File: src/rtl/alu_result_stage.sv
// Registered output stage behind the 4-bit ALU: a small FIFO of result + flags + opcode
// behind a valid/ready handshake, with sticky carry/overflow status and a saturating op counter.
module alu_result_stage #(
    parameter int DEPTH   = 2,
    parameter int COUNT_W = 8
) (
    input  logic               clk,
    input  logic               rst_n,
    input  logic               in_valid,
    output logic               in_ready,
    input  logic [2:0]         in_op,
    input  logic [3:0]         in_result,
    input  logic               in_cout,
    input  logic               in_overflow,
    input  logic               in_zero,
    input  logic               in_set,
    output logic               out_valid,
    input  logic               out_ready,
    output logic [2:0]         out_op,
    output logic [3:0]         out_result,
    output logic [3:0]         out_flags,
    output logic               sticky_ovf,
    output logic               sticky_cout,
    input  logic               clear_sticky,
    output logic [COUNT_W-1:0] op_count
);

    localparam int PTR_W   = (DEPTH > 1) ? $clog2(DEPTH) : 1;
    localparam int OCC_W   = PTR_W + 1;
    localparam int ENTRY_W = 11;
    localparam logic [OCC_W-1:0]   DEPTH_OCC = OCC_W'(DEPTH);
    localparam logic [COUNT_W-1:0] COUNT_MAX = '1;

    // Carry and overflow only mean something for ADD/SUB (op[1:0] == 2'b10).
    function automatic logic [3:0] mask_flags(input logic [2:0] op, input logic cout,
                                              input logic ovf, input logic zero,
                                              input logic set);
        logic arith;
        arith = (op[1:0] == 2'b10);
        return {cout & arith, ovf & arith, zero, set};
    endfunction

    function automatic logic [COUNT_W-1:0] sat_inc(input logic [COUNT_W-1:0] v);
        return (v == COUNT_MAX) ? v : v + COUNT_W'(1);
    endfunction

    logic [ENTRY_W-1:0] mem_q [DEPTH];
    logic [ENTRY_W-1:0] mem_d [DEPTH];
    logic [PTR_W-1:0]   wr_ptr_q, wr_ptr_d;
    logic [PTR_W-1:0]   rd_ptr_q, rd_ptr_d;
    logic [OCC_W-1:0]   occ_q, occ_d;
    logic               in_ready_q, in_ready_d;
    logic               out_valid_q, out_valid_d;
    logic [2:0]         out_op_q, out_op_d;
    logic [3:0]         out_result_q, out_result_d;
    logic [3:0]         out_flags_q, out_flags_d;
    logic               sticky_ovf_q, sticky_ovf_d;
    logic               sticky_cout_q, sticky_cout_d;
    logic [COUNT_W-1:0] op_count_q, op_count_d;

    logic               push;
    logic               pop;
    logic               arith;
    logic [ENTRY_W-1:0] in_entry;
    logic [ENTRY_W-1:0] head_entry;

    assign push     = in_valid & in_ready_q;
    assign pop      = out_valid_q & out_ready;
    assign arith    = (in_op[1:0] == 2'b10);
    assign in_entry = {in_op, in_result, mask_flags(in_op, in_cout, in_overflow, in_zero, in_set)};

    always_comb begin
        mem_d = mem_q;
        if (push) begin
            mem_d[wr_ptr_q] = in_entry;
        end

        wr_ptr_d = push ? wr_ptr_q + PTR_W'(1) : wr_ptr_q;
        rd_ptr_d = pop  ? rd_ptr_q + PTR_W'(1) : rd_ptr_q;

        occ_d = occ_q;
        case ({push, pop})
            2'b10:   occ_d = occ_q + OCC_W'(1);
            2'b01:   occ_d = occ_q - OCC_W'(1);
            default: occ_d = occ_q;
        endcase

        in_ready_d  = (occ_d < DEPTH_OCC);
        out_valid_d = (occ_d != '0);

        // The next head is being written this very edge when the queue drains to the new entry.
        head_entry = (push && (wr_ptr_q == rd_ptr_d)) ? in_entry : mem_q[rd_ptr_d];

        out_op_d     = out_op_q;
        out_result_d = out_result_q;
        out_flags_d  = out_flags_q;
        if (occ_d != '0) begin
            out_op_d     = head_entry[10:8];
            out_result_d = head_entry[7:4];
            out_flags_d  = head_entry[3:0];
        end

        // A setting event in the same cycle as a clear wins.
        sticky_ovf_d  = (sticky_ovf_q  & ~clear_sticky) | (push & arith & in_overflow);
        sticky_cout_d = (sticky_cout_q & ~clear_sticky) | (push & arith & in_cout);

        op_count_d = push ? sat_inc(op_count_q) : op_count_q;
    end

    always_ff @(posedge clk) begin
        mem_q <= mem_d;
        if (!rst_n) begin
            wr_ptr_q      <= '0;
            rd_ptr_q      <= '0;
            occ_q         <= '0;
            in_ready_q    <= 1'b1;
            out_valid_q   <= 1'b0;
            out_op_q      <= '0;
            out_result_q  <= '0;
            out_flags_q   <= '0;
            sticky_ovf_q  <= 1'b0;
            sticky_cout_q <= 1'b0;
            op_count_q    <= '0;
        end else begin
            wr_ptr_q      <= wr_ptr_d;
            rd_ptr_q      <= rd_ptr_d;
            occ_q         <= occ_d;
            in_ready_q    <= in_ready_d;
            out_valid_q   <= out_valid_d;
            out_op_q      <= out_op_d;
            out_result_q  <= out_result_d;
            out_flags_q   <= out_flags_d;
            sticky_ovf_q  <= sticky_ovf_d;
            sticky_cout_q <= sticky_cout_d;
            op_count_q    <= op_count_d;
        end
    end

    assign in_ready    = in_ready_q;
    assign out_valid   = out_valid_q;
    assign out_op      = out_op_q;
    assign out_result  = out_result_q;
    assign out_flags   = out_flags_q;
    assign sticky_ovf  = sticky_ovf_q;
    assign sticky_cout = sticky_cout_q;
    assign op_count    = op_count_q;

endmodule

File: config.mk
export PLATFORM = ihp-sg13g2
export DESIGN_NAME = alu_result_stage
export DESIGN_NICKNAME = d
export VERILOG_FILES = /design/src/rtl/alu_result_stage.sv
export SDC_FILE = /design/constraint.sdc
export NUM_CORES = 1
export LEC_CHECK = 0
export ABC_CLOCK_PERIOD_IN_PS = 1200
export BUFFER_PORTS_ARGS = -buffer_cell sg13g2_buf_2
export CAP_MARGIN = 5
export CORE_UTILIZATION = 35
export CTS_CLUSTER_DIAMETER = 100
export CTS_CLUSTER_SIZE = 6
export DETAILED_ROUTE_END_ITERATION = 8
export HOLD_SLACK_MARGIN = 0.08
export SLEW_MARGIN = 40
export SYNTH_ARGS = -nofsm -noshare
export SYNTH_HDL_FRONTEND = slang
export SYNTH_SLANG_ARGS = --single-unit
File: constraint.sdc
create_clock -name clk -period 1.2 [get_ports clk]
set_clock_uncertainty 0.2 [all_clocks]
set_input_delay 0.18 -clock clk [delete_from_list [all_inputs] [get_ports clk]]
set_output_delay 0.18 -clock clk [all_outputs]
set_load 0.01 [all_outputs]
==> metrics.md, run 1 <==
| Metric | Value |
|---|---|
| Status | finished, violations left |
| Failing checks | negative setup slack |
| Layout cell share with drive strength beyond 1 | 0.242 |
| Worst ir drop on vdd | 6780 uV |
| Worst hold stages | 2 |
| ANT cells | 0 |
| Critical path capture point type | register |
| PwrDens | 963 nW/um2 |
| First-pass GRT wire length | 11.9 mm |
| Final count of negative-setup-slack endpoints | 12 |
| Reg2reg start | out_valid |
| Worst skew pair latency | 0.23 ns |
| Critical path fanouts, max | 8 |
| Crit path DAT | 1.20 ns |
| Number of I/O port buffers | 38 |
| CP top delay family | buffers and inverters |
| Via-to-Cell Ratio | 4.72 |
| Sequential area share after synthesis | 0.558 |
| Max Clk Rate | 776 MHz |
| Post-Place Setup Slack | -0.159 ns |
| Unrepaired setup endpoints after global routing | true |
| ANT nets after route | 0 |
| Detail Placement HPWL | 5.70 mm |
| CTS tree | built |
| Measured slew at the worst slew-check pin | 0.159 ns |
| CTS Buf Count | 9 |
| Clock sink count | 49 |
| Routed vias | 1776 |
| Hold crit path type | register to register |
| Kind of critical path | register to register |
| Max_cap viols | 0 |
| Die height | 146 um |
| Hold_sp | mem_q[13] |
| Critical path, cell by cell | nand2_2 -> buf_2 -> xnor2_1 -> nand2b_1 -> buf_4 -> buf_8 -> mux2_1 -> nand2_1 -> a21oi_1 |
| Pin count of the biggest net entering global routing | 9 |
| Max transition margin | 0.936 |
| Util after Layout | 0.503 |
| CP peak stage delay | 0.19 ns |
| Worst Slack Setup Final | -0.0883 ns |
| Routed Wire Length | 7.60 mm |
| Max-slew violation count | 0 |
| Crit path launch type | register |
| Commonest cells after routing, fill and taps aside | tiehi (49), dfrbpq_1 (47), buf_2 (46) |
| Placed cell count | 341 |
| Remaining DRCs | 0 |
| Synthesized area | 4300 um2 |
| Max-fanout violation count | 0 |
| Io pins | 39 |
| Reg-to-reg slack, setup | -0.09 ns |
| Drt wl/cell | 20.2 um |
| Number of antenna violations at the first check in global routing | 0 |
| Fin crit share | 1.07 |
| Commonest non-fill, non-tap cell in the layout | tiehi |
| Syn Inst Count | 216 |
| Gr usage total | 0.0507 |
| Cell Count, Final, Fillers Out | 376 |
| Pleak | 392 nW |
| Initial Util | 0.368 |
| Buffers & Inverters on Critical Path | 3 |
| Critical path's slowest cell | dfrbpq_2 |
| Nets | 387 |
| Total power | 0.00566 W |
| Num rows | 28 |
| P&R area growth vs syn | 36.5% |
| Avg Synthesized Cell Area | 19.9 um2 |
| WHS Endpoint | mem_q[13] |
| Hold Vio Cnt, Final | 0 |
| Yosys cell types | 26 |
| Chip width | 146 um |
| Clock buffer depth | 2 |
| Gpl congestion | 0.483 |
| Clock transition at path regs | 0.05 ns |
| Critical Path RT | 1.11 ns |
| H-Tree Level Count | 3 |
| #FFs+latches synth | 49 |
| Root Buffer | buf_4 |
| Pre-antenna DRT Iters | 4 |
| Fin Hold WS | 0.0915 ns |
| Tapcell count | 0 |
| Min cycle time layout | 1.29 ns |
| Synth Warn # | 1 |
| DRT iter0 DRCs | 128 |
| Core footprint | 11700 um2 |
| Vias in the first global route | 1914 |
| R2R Path End | out_result[0] |
| R2R cell count | 9 |
| Remaining Overflow, GRT | 0 |
| Die ar. | 21300 um2 |
[worst register-to-register path, stage by stage, from the launching register on]
cell and delay (ns):
dfrbpq_2 0.19, nand2_2 0.07, buf_2 0.09, xnor2_1 0.09
nand2b_1 0.09, buf_4 0.10, buf_8 0.09, mux2_1 0.13
nand2_1 0.05, a21oi_1 0.07
[Yosys cell counts]
cell	count	share of area
and2_1	3	0.0063
nor3_1	5	0.011
tiehi	1	0.0017
nand2b_2	1	0.0034
o21ai_1	7	0.015
nor2b_2	3	0.0089
nand2_2	2	0.0051
nand4_1	2	0.0051
nor2_1	20	0.034
xnor2_1	7	0.024
a21oi_2	1	0.0034
xor2_1	5	0.017
nor2b_1	2	0.0042
nand2b_1	11	0.023
nand3_1	7	0.015
buf_4	3	0.010
inv_1	5	0.0063
mux2_1	35	0.15
a21o_1	5	0.015
dfrbpq_1	49	0.56
buf_8	2	0.011
or2_1	2	0.0042
a21oi_1	14	0.030
and3_1	2	0.0059
nand2_1	19	0.032
buf_1	3	0.0051
[stage by stage]
step / cell area, um2 / TNS, ns
after floorplan: 4650 / -1.01
after global placement: 5280 / -2.04
after detailed placement: 5300 / -2.29
after CTS: 5760 / -0.863
after global routing: 5870 / -1.95
final: 5870 / -0.746
[registers in the layout, summed over array words and instances, names as in the netlist, 2 cells and up]
signal,count
mem_q,22
op_count,8
out_flags,4
out_result,4
out_op,3
occ_q,2
[metal layers]
metal   wire length [um]  track usage
Metal2              4350        0.132
Metal4                92            0
Metal3              3150       0.0775
Metal5                 0            0
[final cells by class]
class / count / area, um2
fillers: 698 / 5810
tie cells: 49 / 356
inverters: 5 / 27.2
clock inverters: 7 / 38.1
multi-input cells: 153 / 1830
flip-flops and latches: 49 / 2400
repair buffers: 104 / 1090
clock buffers: 9 / 131
[kinds of logic (layout without fill, tap and decap cells)]
| group | Yosys count | after routing | share of synthesized area |
|---|---|---|---|
| and+or+nand+nor | 79 | 79 | 0.157 |
| DFF | 49 | 49 | 0.558 |
| muxes | 35 | 35 | 0.148 |
| AOI/OAI and AO/OA | 27 | 27 | 0.0624 |
| buffers and inverters | 13 | 125 | 0.0325 |
| xor gates and xnor gates | 12 | 12 | 0.0405 |
| other | 1 | 49 | 0.00169 |
[power by group]
part           internal, W  switching (W)  total (W)
Combinational      0.00110       0.000743    0.00184
Sequential         0.00296       0.000201    0.00316
Clock             0.000294       0.000364   0.000658
[how the worst max path moves through the flow]
stage	start	to	depth (start not counted)
after global placement	out_ready	out_op[1]	9
after global routing	out_valid	out_result[0]	7
after CTS	out_valid	out_op[2]	9
final	out_valid	out_result[0]	9
after floorplan	out_valid	out_result[2]	7
after detailed placement	out_ready	out_result[0]	9
[what timing repair did]
action	in CTS	in global routing
resized for setup	9	19
pin swaps	2	14
hold endpoints to repair	39	0
hold buffers	14	0
setup buffers	2	3
setup endpoints to repair	23	40
Note: power is estimated with default switching activity, not from simulation.
==> run 2, diff against run 1 <==
Settings changed: MAX_ROUTING_LAYER set to Metal4.
==> run 2 against run 1 <==
  * The flow still finishes with violations (negative setup slack)
  * Sequential cell count is the same
  * Setup slack gained 0.0045 ns
  * Critical path depth is the same
  * Sequential share of layout area grew 0.36 points
  * Combinational power is essentially flat
  * Final cell count shrank 0.27%
  * Hold slack is essentially flat
  * Utilization shrank 0.40 points
  * Via count grew 0.51%
  * First-iteration DRC count grew 7.8%
  * Sequential power is essentially flat
  * Critical path type unchanged
==> metrics.md, run 2 (same netlist as run 1, synthesis figures left out) <==
| Metric | Value |
|---|---|
| Status | finished, violations left |
| Failing checks | negative setup slack |
| Critical path, cell by cell | nand2_2 -> buf_2 -> xnor2_1 -> nand2b_1 -> buf_4 -> buf_8 -> mux2_1 -> nand2_1 -> a21oi_1 |
| CP peak stage delay | 0.19 ns |
| Detail Placement HPWL | 5.70 mm |
| Max reg flops | 22 |
| Pre-antenna DRT Iters | 4 |
| Hold_sp | mem_q[13] |
| WHS Endpoint | mem_q[13] |
| PwrDens | 966 nW/um2 |
| Max Clk Rate | 779 MHz |
| Drt wl/cell | 20.0 um |
| Worst skew pair latency | 0.24 ns |
| Die height | 146 um |
| Largest register by flop count | mem_q |
| Commonest cells after routing, fill and taps aside | tiehi (49), dfrbpq_1 (46), buf_2 (45) |
| Remaining Overflow, GRT | 0 |
| Reg2reg start | out_valid |
| Fin crit share | 1.07 |
| Number of I/O port buffers | 38 |
| Worst Slack Setup Final | -0.0838 ns |
| Critical path capture point type | register |
| Clock sink count | 49 |
| R2R Path End | out_result[0] |
| Layout cell share with drive strength beyond 1 | 0.221 |
| Filler cell count | 699 |
| Buffers & Inverters on Critical Path | 3 |
| Commonest non-fill, non-tap cell in the layout | tiehi |
| DRT iter0 DRCs | 138 |
| First-pass GRT wire length | 11.9 mm |
| Post-Place Setup Slack | -0.159 ns |
| ANT nets after route | 0 |
| Tapcell count | 0 |
| CTS Buf Count | 9 |
| Util after Layout | 0.499 |
| P&R area growth vs syn | 35.4% |
| Critical path's slowest cell | dfrbpq_2 |
| Remaining DRCs | 0 |
| Io pins | 39 |
| Max-slew violation count | 0 |
| R2R cell count | 9 |
| Crit path launch type | register |
| Gr usage total | 0.0706 |
| Total power | 0.00563 W |
| Measured slew at the worst slew-check pin | 0.170 ns |
| Core footprint | 11700 um2 |
| Routed Wire Length | 7.52 mm |
| Chip width | 146 um |
| Max transition margin | 0.932 |
| Nets | 386 |
| CP top delay family | buffers and inverters |
| Initial Util | 0.368 |
| Number of antenna violations at the first check in global routing | 0 |
| Via-to-Cell Ratio | 4.76 |
| Fin Hold WS | 0.0912 ns |
| Num rows | 28 |
| Critical Path RT | 1.11 ns |
| Die ar. | 21300 um2 |
| Hold Vio Cnt, Final | 0 |
| Routed vias | 1785 |
| Critical path fanouts, max | 8 |
| Final count of negative-setup-slack endpoints | 12 |
| Worst ir drop on vdd | 5640 uV |
| CTS tree | built |
| Reg-to-reg slack, setup | -0.08 ns |
| Max-fanout violation count | 0 |
| H-Tree Level Count | 3 |
| Unrepaired setup endpoints after global routing | true |
| Clock buffer depth | 2 |
| Gpl congestion | 0.596 |
| Worst hold stages | 2 |
| Kind of critical path | register to register |
| ANT cells | 0 |
| Max_cap viols | 0 |
| Pin count of the biggest net entering global routing | 9 |
| Pleak | 395 nW |
| Crit path DAT | 1.19 ns |
| Root Buffer | buf_4 |
| Hold crit path type | register to register |
| Vias in the first global route | 1937 |
| Clock transition at path regs | 0.05 ns |
| Min cycle time layout | 1.28 ns |
## run 2: area by class of cell
class	count	area, um2	share of cell area
flip-flops and latches	49	2410	0.413
multi-input cells	153	1800	0.308
repair buffers	103	1070	0.184
tie cells	49	356	0.0610
clock buffers	9	131	0.0224
clock inverters	7	38.1	0.00654
inverters	5	27.2	0.00467
## run 2: how the worst max path moves through the flow
stage,start,endpoint,slack (ns),cells past startpoint
5_1_grt,out_valid,out_result[0],-0.15,7
6_report,out_valid,out_result[0],-0.08,9
2_1_floorplan,out_valid,out_result[2],-0.12,7
4_1_cts,out_valid,out_op[2],-0.09,9
3_3_place_gp,out_ready,out_op[1],-0.16,9
3_5_place_dp,out_ready,out_result[0],-0.16,9
## run 2: where the power goes
group | internal [W] | total (W) | switching (W)
clock | 0.000294 | 0.000661 | 0.000367
combinational | 0.00108 | 0.00181 | 0.000731
sequential | 0.00296 | 0.00315 | 0.000197
total | 0.00433 | 0.00563 | 0.00129
## run 2: timing repair
item	4_1_cts	5_1_grt
hold buffers	14	0
resized for setup	9	10
endpoints found under the setup margin	23	40
setup buffers	2	3
pin swaps	2	5
endpoints found under the hold margin	39	0
## run 2: worst min-delay path, cell delays in order, from the launching register on
cell      delay, ns
dfrbpq_1       0.19
nand2_1        0.04
o21ai_1        0.04
## run 2: through the flow
stage	TNS (ns)	cells	area, um2
CTS	-0.863	373	5760
floorplan	-1.01	264	4650
global placement	-2.04	339	5280
detailed placement	-2.29	341	5300
finish	-0.754	375	5830
global route	-2.23	375	5830
## run 2: routing by layer
| metal | global-route usage | up-vias | wire length (um) |
|---|---|---|---|
| Metal3 | 0.0766 | 8 | 3140 |
| Metal1 | - | 1029 | - |
| Metal2 | 0.133 | 748 | 4320 |
| Metal5 | - | - | 0 |
| Metal4 | 0 | 0 | 63 |
==> run 3, diff against run 2 <==
Settings changed: CORE_UTILIZATION 35 to 51, PLACE_DENSITY set to 0.74.
==> run 3 against run 2 <==
  * The run ends with negative hold slack, negative setup slack unresolved
  * Register-to-register slack hardly changed
  * Hold slack worse by 0.13 ns
  * Cell area is 1.9% higher
  * Combinational power is 12% higher
  * Via count is 2.7% higher
  * Sequential power hardly changed
  * First-iteration DRC count is 65% lower
  * Utilization is 25 points higher
  * Wire length is 0.28% lower
  * Global-route usage is 2.5 points higher
  * Final cell count stayed put
  * Count of clock-buffer cells in the layout stayed put
  * Critical path type unchanged
==> metrics.md, run 3 (same netlist as run 1, synthesis figures left out) <==
| Metric | Value |
|---|---|
| Status | finished, violations left |
| Failing checks | negative hold slack, negative setup slack |
| Max reg flops | 22 |
| Reg2reg start | out_valid |
| Core footprint | 7930 um2 |
| Post-Place Setup Slack | -0.190 ns |
| Metal4 wire length | 158 um |
| Initial Util | 0.543 |
| Worst Slack Setup Final | -0.0924 ns |
| Net Sw Power | 0.00138 W |
| P&R area growth vs syn | 38.0% |
| Placed cell count | 344 |
| PwrDens | 981 nW/um2 |
| CTS tree | built |
| Vias in the first global route | 1955 |
| Pleak | 164 nW |
| Layout cell share with drive strength beyond 1 | 0.285 |
| Routed vias | 1834 |
| Drt wl/cell | 20.0 um |
| Fin area | 5930 um2 |
| Gr usage total | 0.0960 |
| ANT nets after route | 0 |
| P_int | 0.00444 W |
| Util after Layout | 0.749 |
| Filler cell count | 366 |
| Final count of negative-setup-slack endpoints | 11 |
| Critical path fanouts, max | 4 |
| Chip width | 127 um |
| Io pins | 39 |
| Number of antenna violations at the first check in global routing | 0 |
| Largest register by flop count | mem_q |
| Worst ir drop on vdd | 11700 uV |
| H-Tree Level Count | 3 |
| Post-CTS Hold Buffers | 13 |
| Detail Placement HPWL | 5.64 mm |
| First-pass GRT wire length | 12.2 mm |
| Comb pwr share | 0.348 |
| Clock sink count | 49 |
| Max transition margin | 0.910 |
| Remaining Overflow, GRT | 0 |
| Unrepaired setup endpoints after global routing | true |
| Fin Hold WS | -0.0395 ns |
| Pre-antenna DRT Iters | 4 |
| Via-to-Cell Ratio | 4.89 |
| Num rows | 23 |
| R2R Path End | out_op[2] |
| Number of I/O port buffers | 38 |
| Pin count of the biggest net entering global routing | 9 |
| WHS Endpoint | mem_q[20] |
| Cell Count, Final, Fillers Out | 375 |
| Measured slew at the worst slew-check pin | 0.226 ns |
| WL Metal2 | 4.48 mm |
| Crit path DAT | 1.21 ns |
| CTS Buf Count | 9 |
| Commonest non-fill, non-tap cell in the layout | tiehi |
| R2R cell count | 7 |
| DRT iter0 DRCs | 48 |
| Max-slew violation count | 0 |
| Gpl congestion | 0.574 |
| Kind of critical path | register to register |
| Hold_sp | in_op[1] |
| Hold Vio Cnt, Final | 2 |
| Critical Path RT | 1.11 ns |
| Max Clk Rate | 774 MHz |
| Min cycle time layout | 1.29 ns |
| Worst hold stages | 2 |
| Max-fanout violation count | 0 |
| Hold crit path type | primary input to register |
| Clock buffer depth | 2 |
| Fin crit share | 1.08 |
| Reg-to-reg slack, setup | -0.09 ns |
| Routed wl Metal3 | 2.85 mm |
| ANT cells | 0 |
| Clock power share | 0.112 |
| Critical path capture point type | register |
| Sw frac | 0.237 |
| Commonest cells after routing, fill and taps aside | tiehi (49), dfrbpq_1 (47), buf_2 (47) |
| Crit path launch type | register |
| Root Buffer | buf_4 |
| Worst skew pair latency | 0.24 ns |
| Clock transition at path regs | 0.05 ns |
| Die height | 127 um |
| Die ar. | 16100 um2 |
| Sequential share of power | 0.540 |
| Routed Wire Length | 7.50 mm |
| Tapcell count | 0 |
| Nets | 386 |
| Max_cap viols | 0 |
| DP Area | 5360 um2 |
| Remaining DRCs | 0 |
[run 3: cell types whose count changed in the layout (fill, tap and decap cells not counted), sizes merged]
cell / previous run / this run
buf: 99 / 100
dlygate4sd3: 13 / 12
[run 3: critical path, cell delays in order, from the launching register on]
cell,delay [ns]
dfrbpq_2,0.20
nand2_2,0.08
xor2_1,0.15
buf_2,0.16
mux2_1,0.17
mux2_1,0.12
nand2_2,0.04
a21oi_2,0.05
[run 3: repair_timing]
action                                  4_1_cts  5_1_grt
endpoints found under the setup margin       26       35
setup buffers                                 0        3
pin swaps                                    10       15
hold endpoints to repair                     39        3
resized for setup                            13       26
[run 3: power by group through the flow]
stage,registers [W],logic (W),clock network [W]
after floorplan,0.00317,0.00118,0
after global placement,0.00317,0.00178,0
after detailed placement,0.00318,0.00182,0
after CTS,0.00315,0.00192,0.000675
after global routing,0.00319,0.00221,0.000742
final,0.00315,0.00202,0.000652
[run 3: worst max-delay path by stage]
stage	startpoint	end	slack, ns
floorplan	out_valid	out_result[2]	-0.12
global placement	out_ready	out_result[2]	-0.14
finish	out_valid	out_op[2]	-0.09
CTS	out_valid	out_op[2]	-0.12
detailed placement	out_ready	out_result[2]	-0.19
global route	out_valid	out_op[1]	-0.16
[run 3: layer usage]
layer,part of all wire,track usage
Metal5,0,-
Metal4,0.021,0.000887
Metal3,0.38,0.0952
Metal2,0.60,0.192
[run 3: cell type report]
type	count	area (um2)	area share
clock inverter	7	38.1	0.00642
tie	49	356	0.0599
sequential	49	2400	0.405
multi-input combinational	153	1900	0.320
timing repair buffer	103	1080	0.182
inverter	5	27.2	0.00459
clock buffer	9	131	0.0220
[run 3: per-stage QoR]
stage          setup TNS, ns  total power (W)
2_1_floorplan          -1.01          0.00435
3_3_place_gp           -1.67          0.00495
3_5_place_dp           -2.26          0.00501
4_1_cts                -1.23          0.00575
5_1_grt                -2.24          0.00614
6_report              -0.849          0.00582
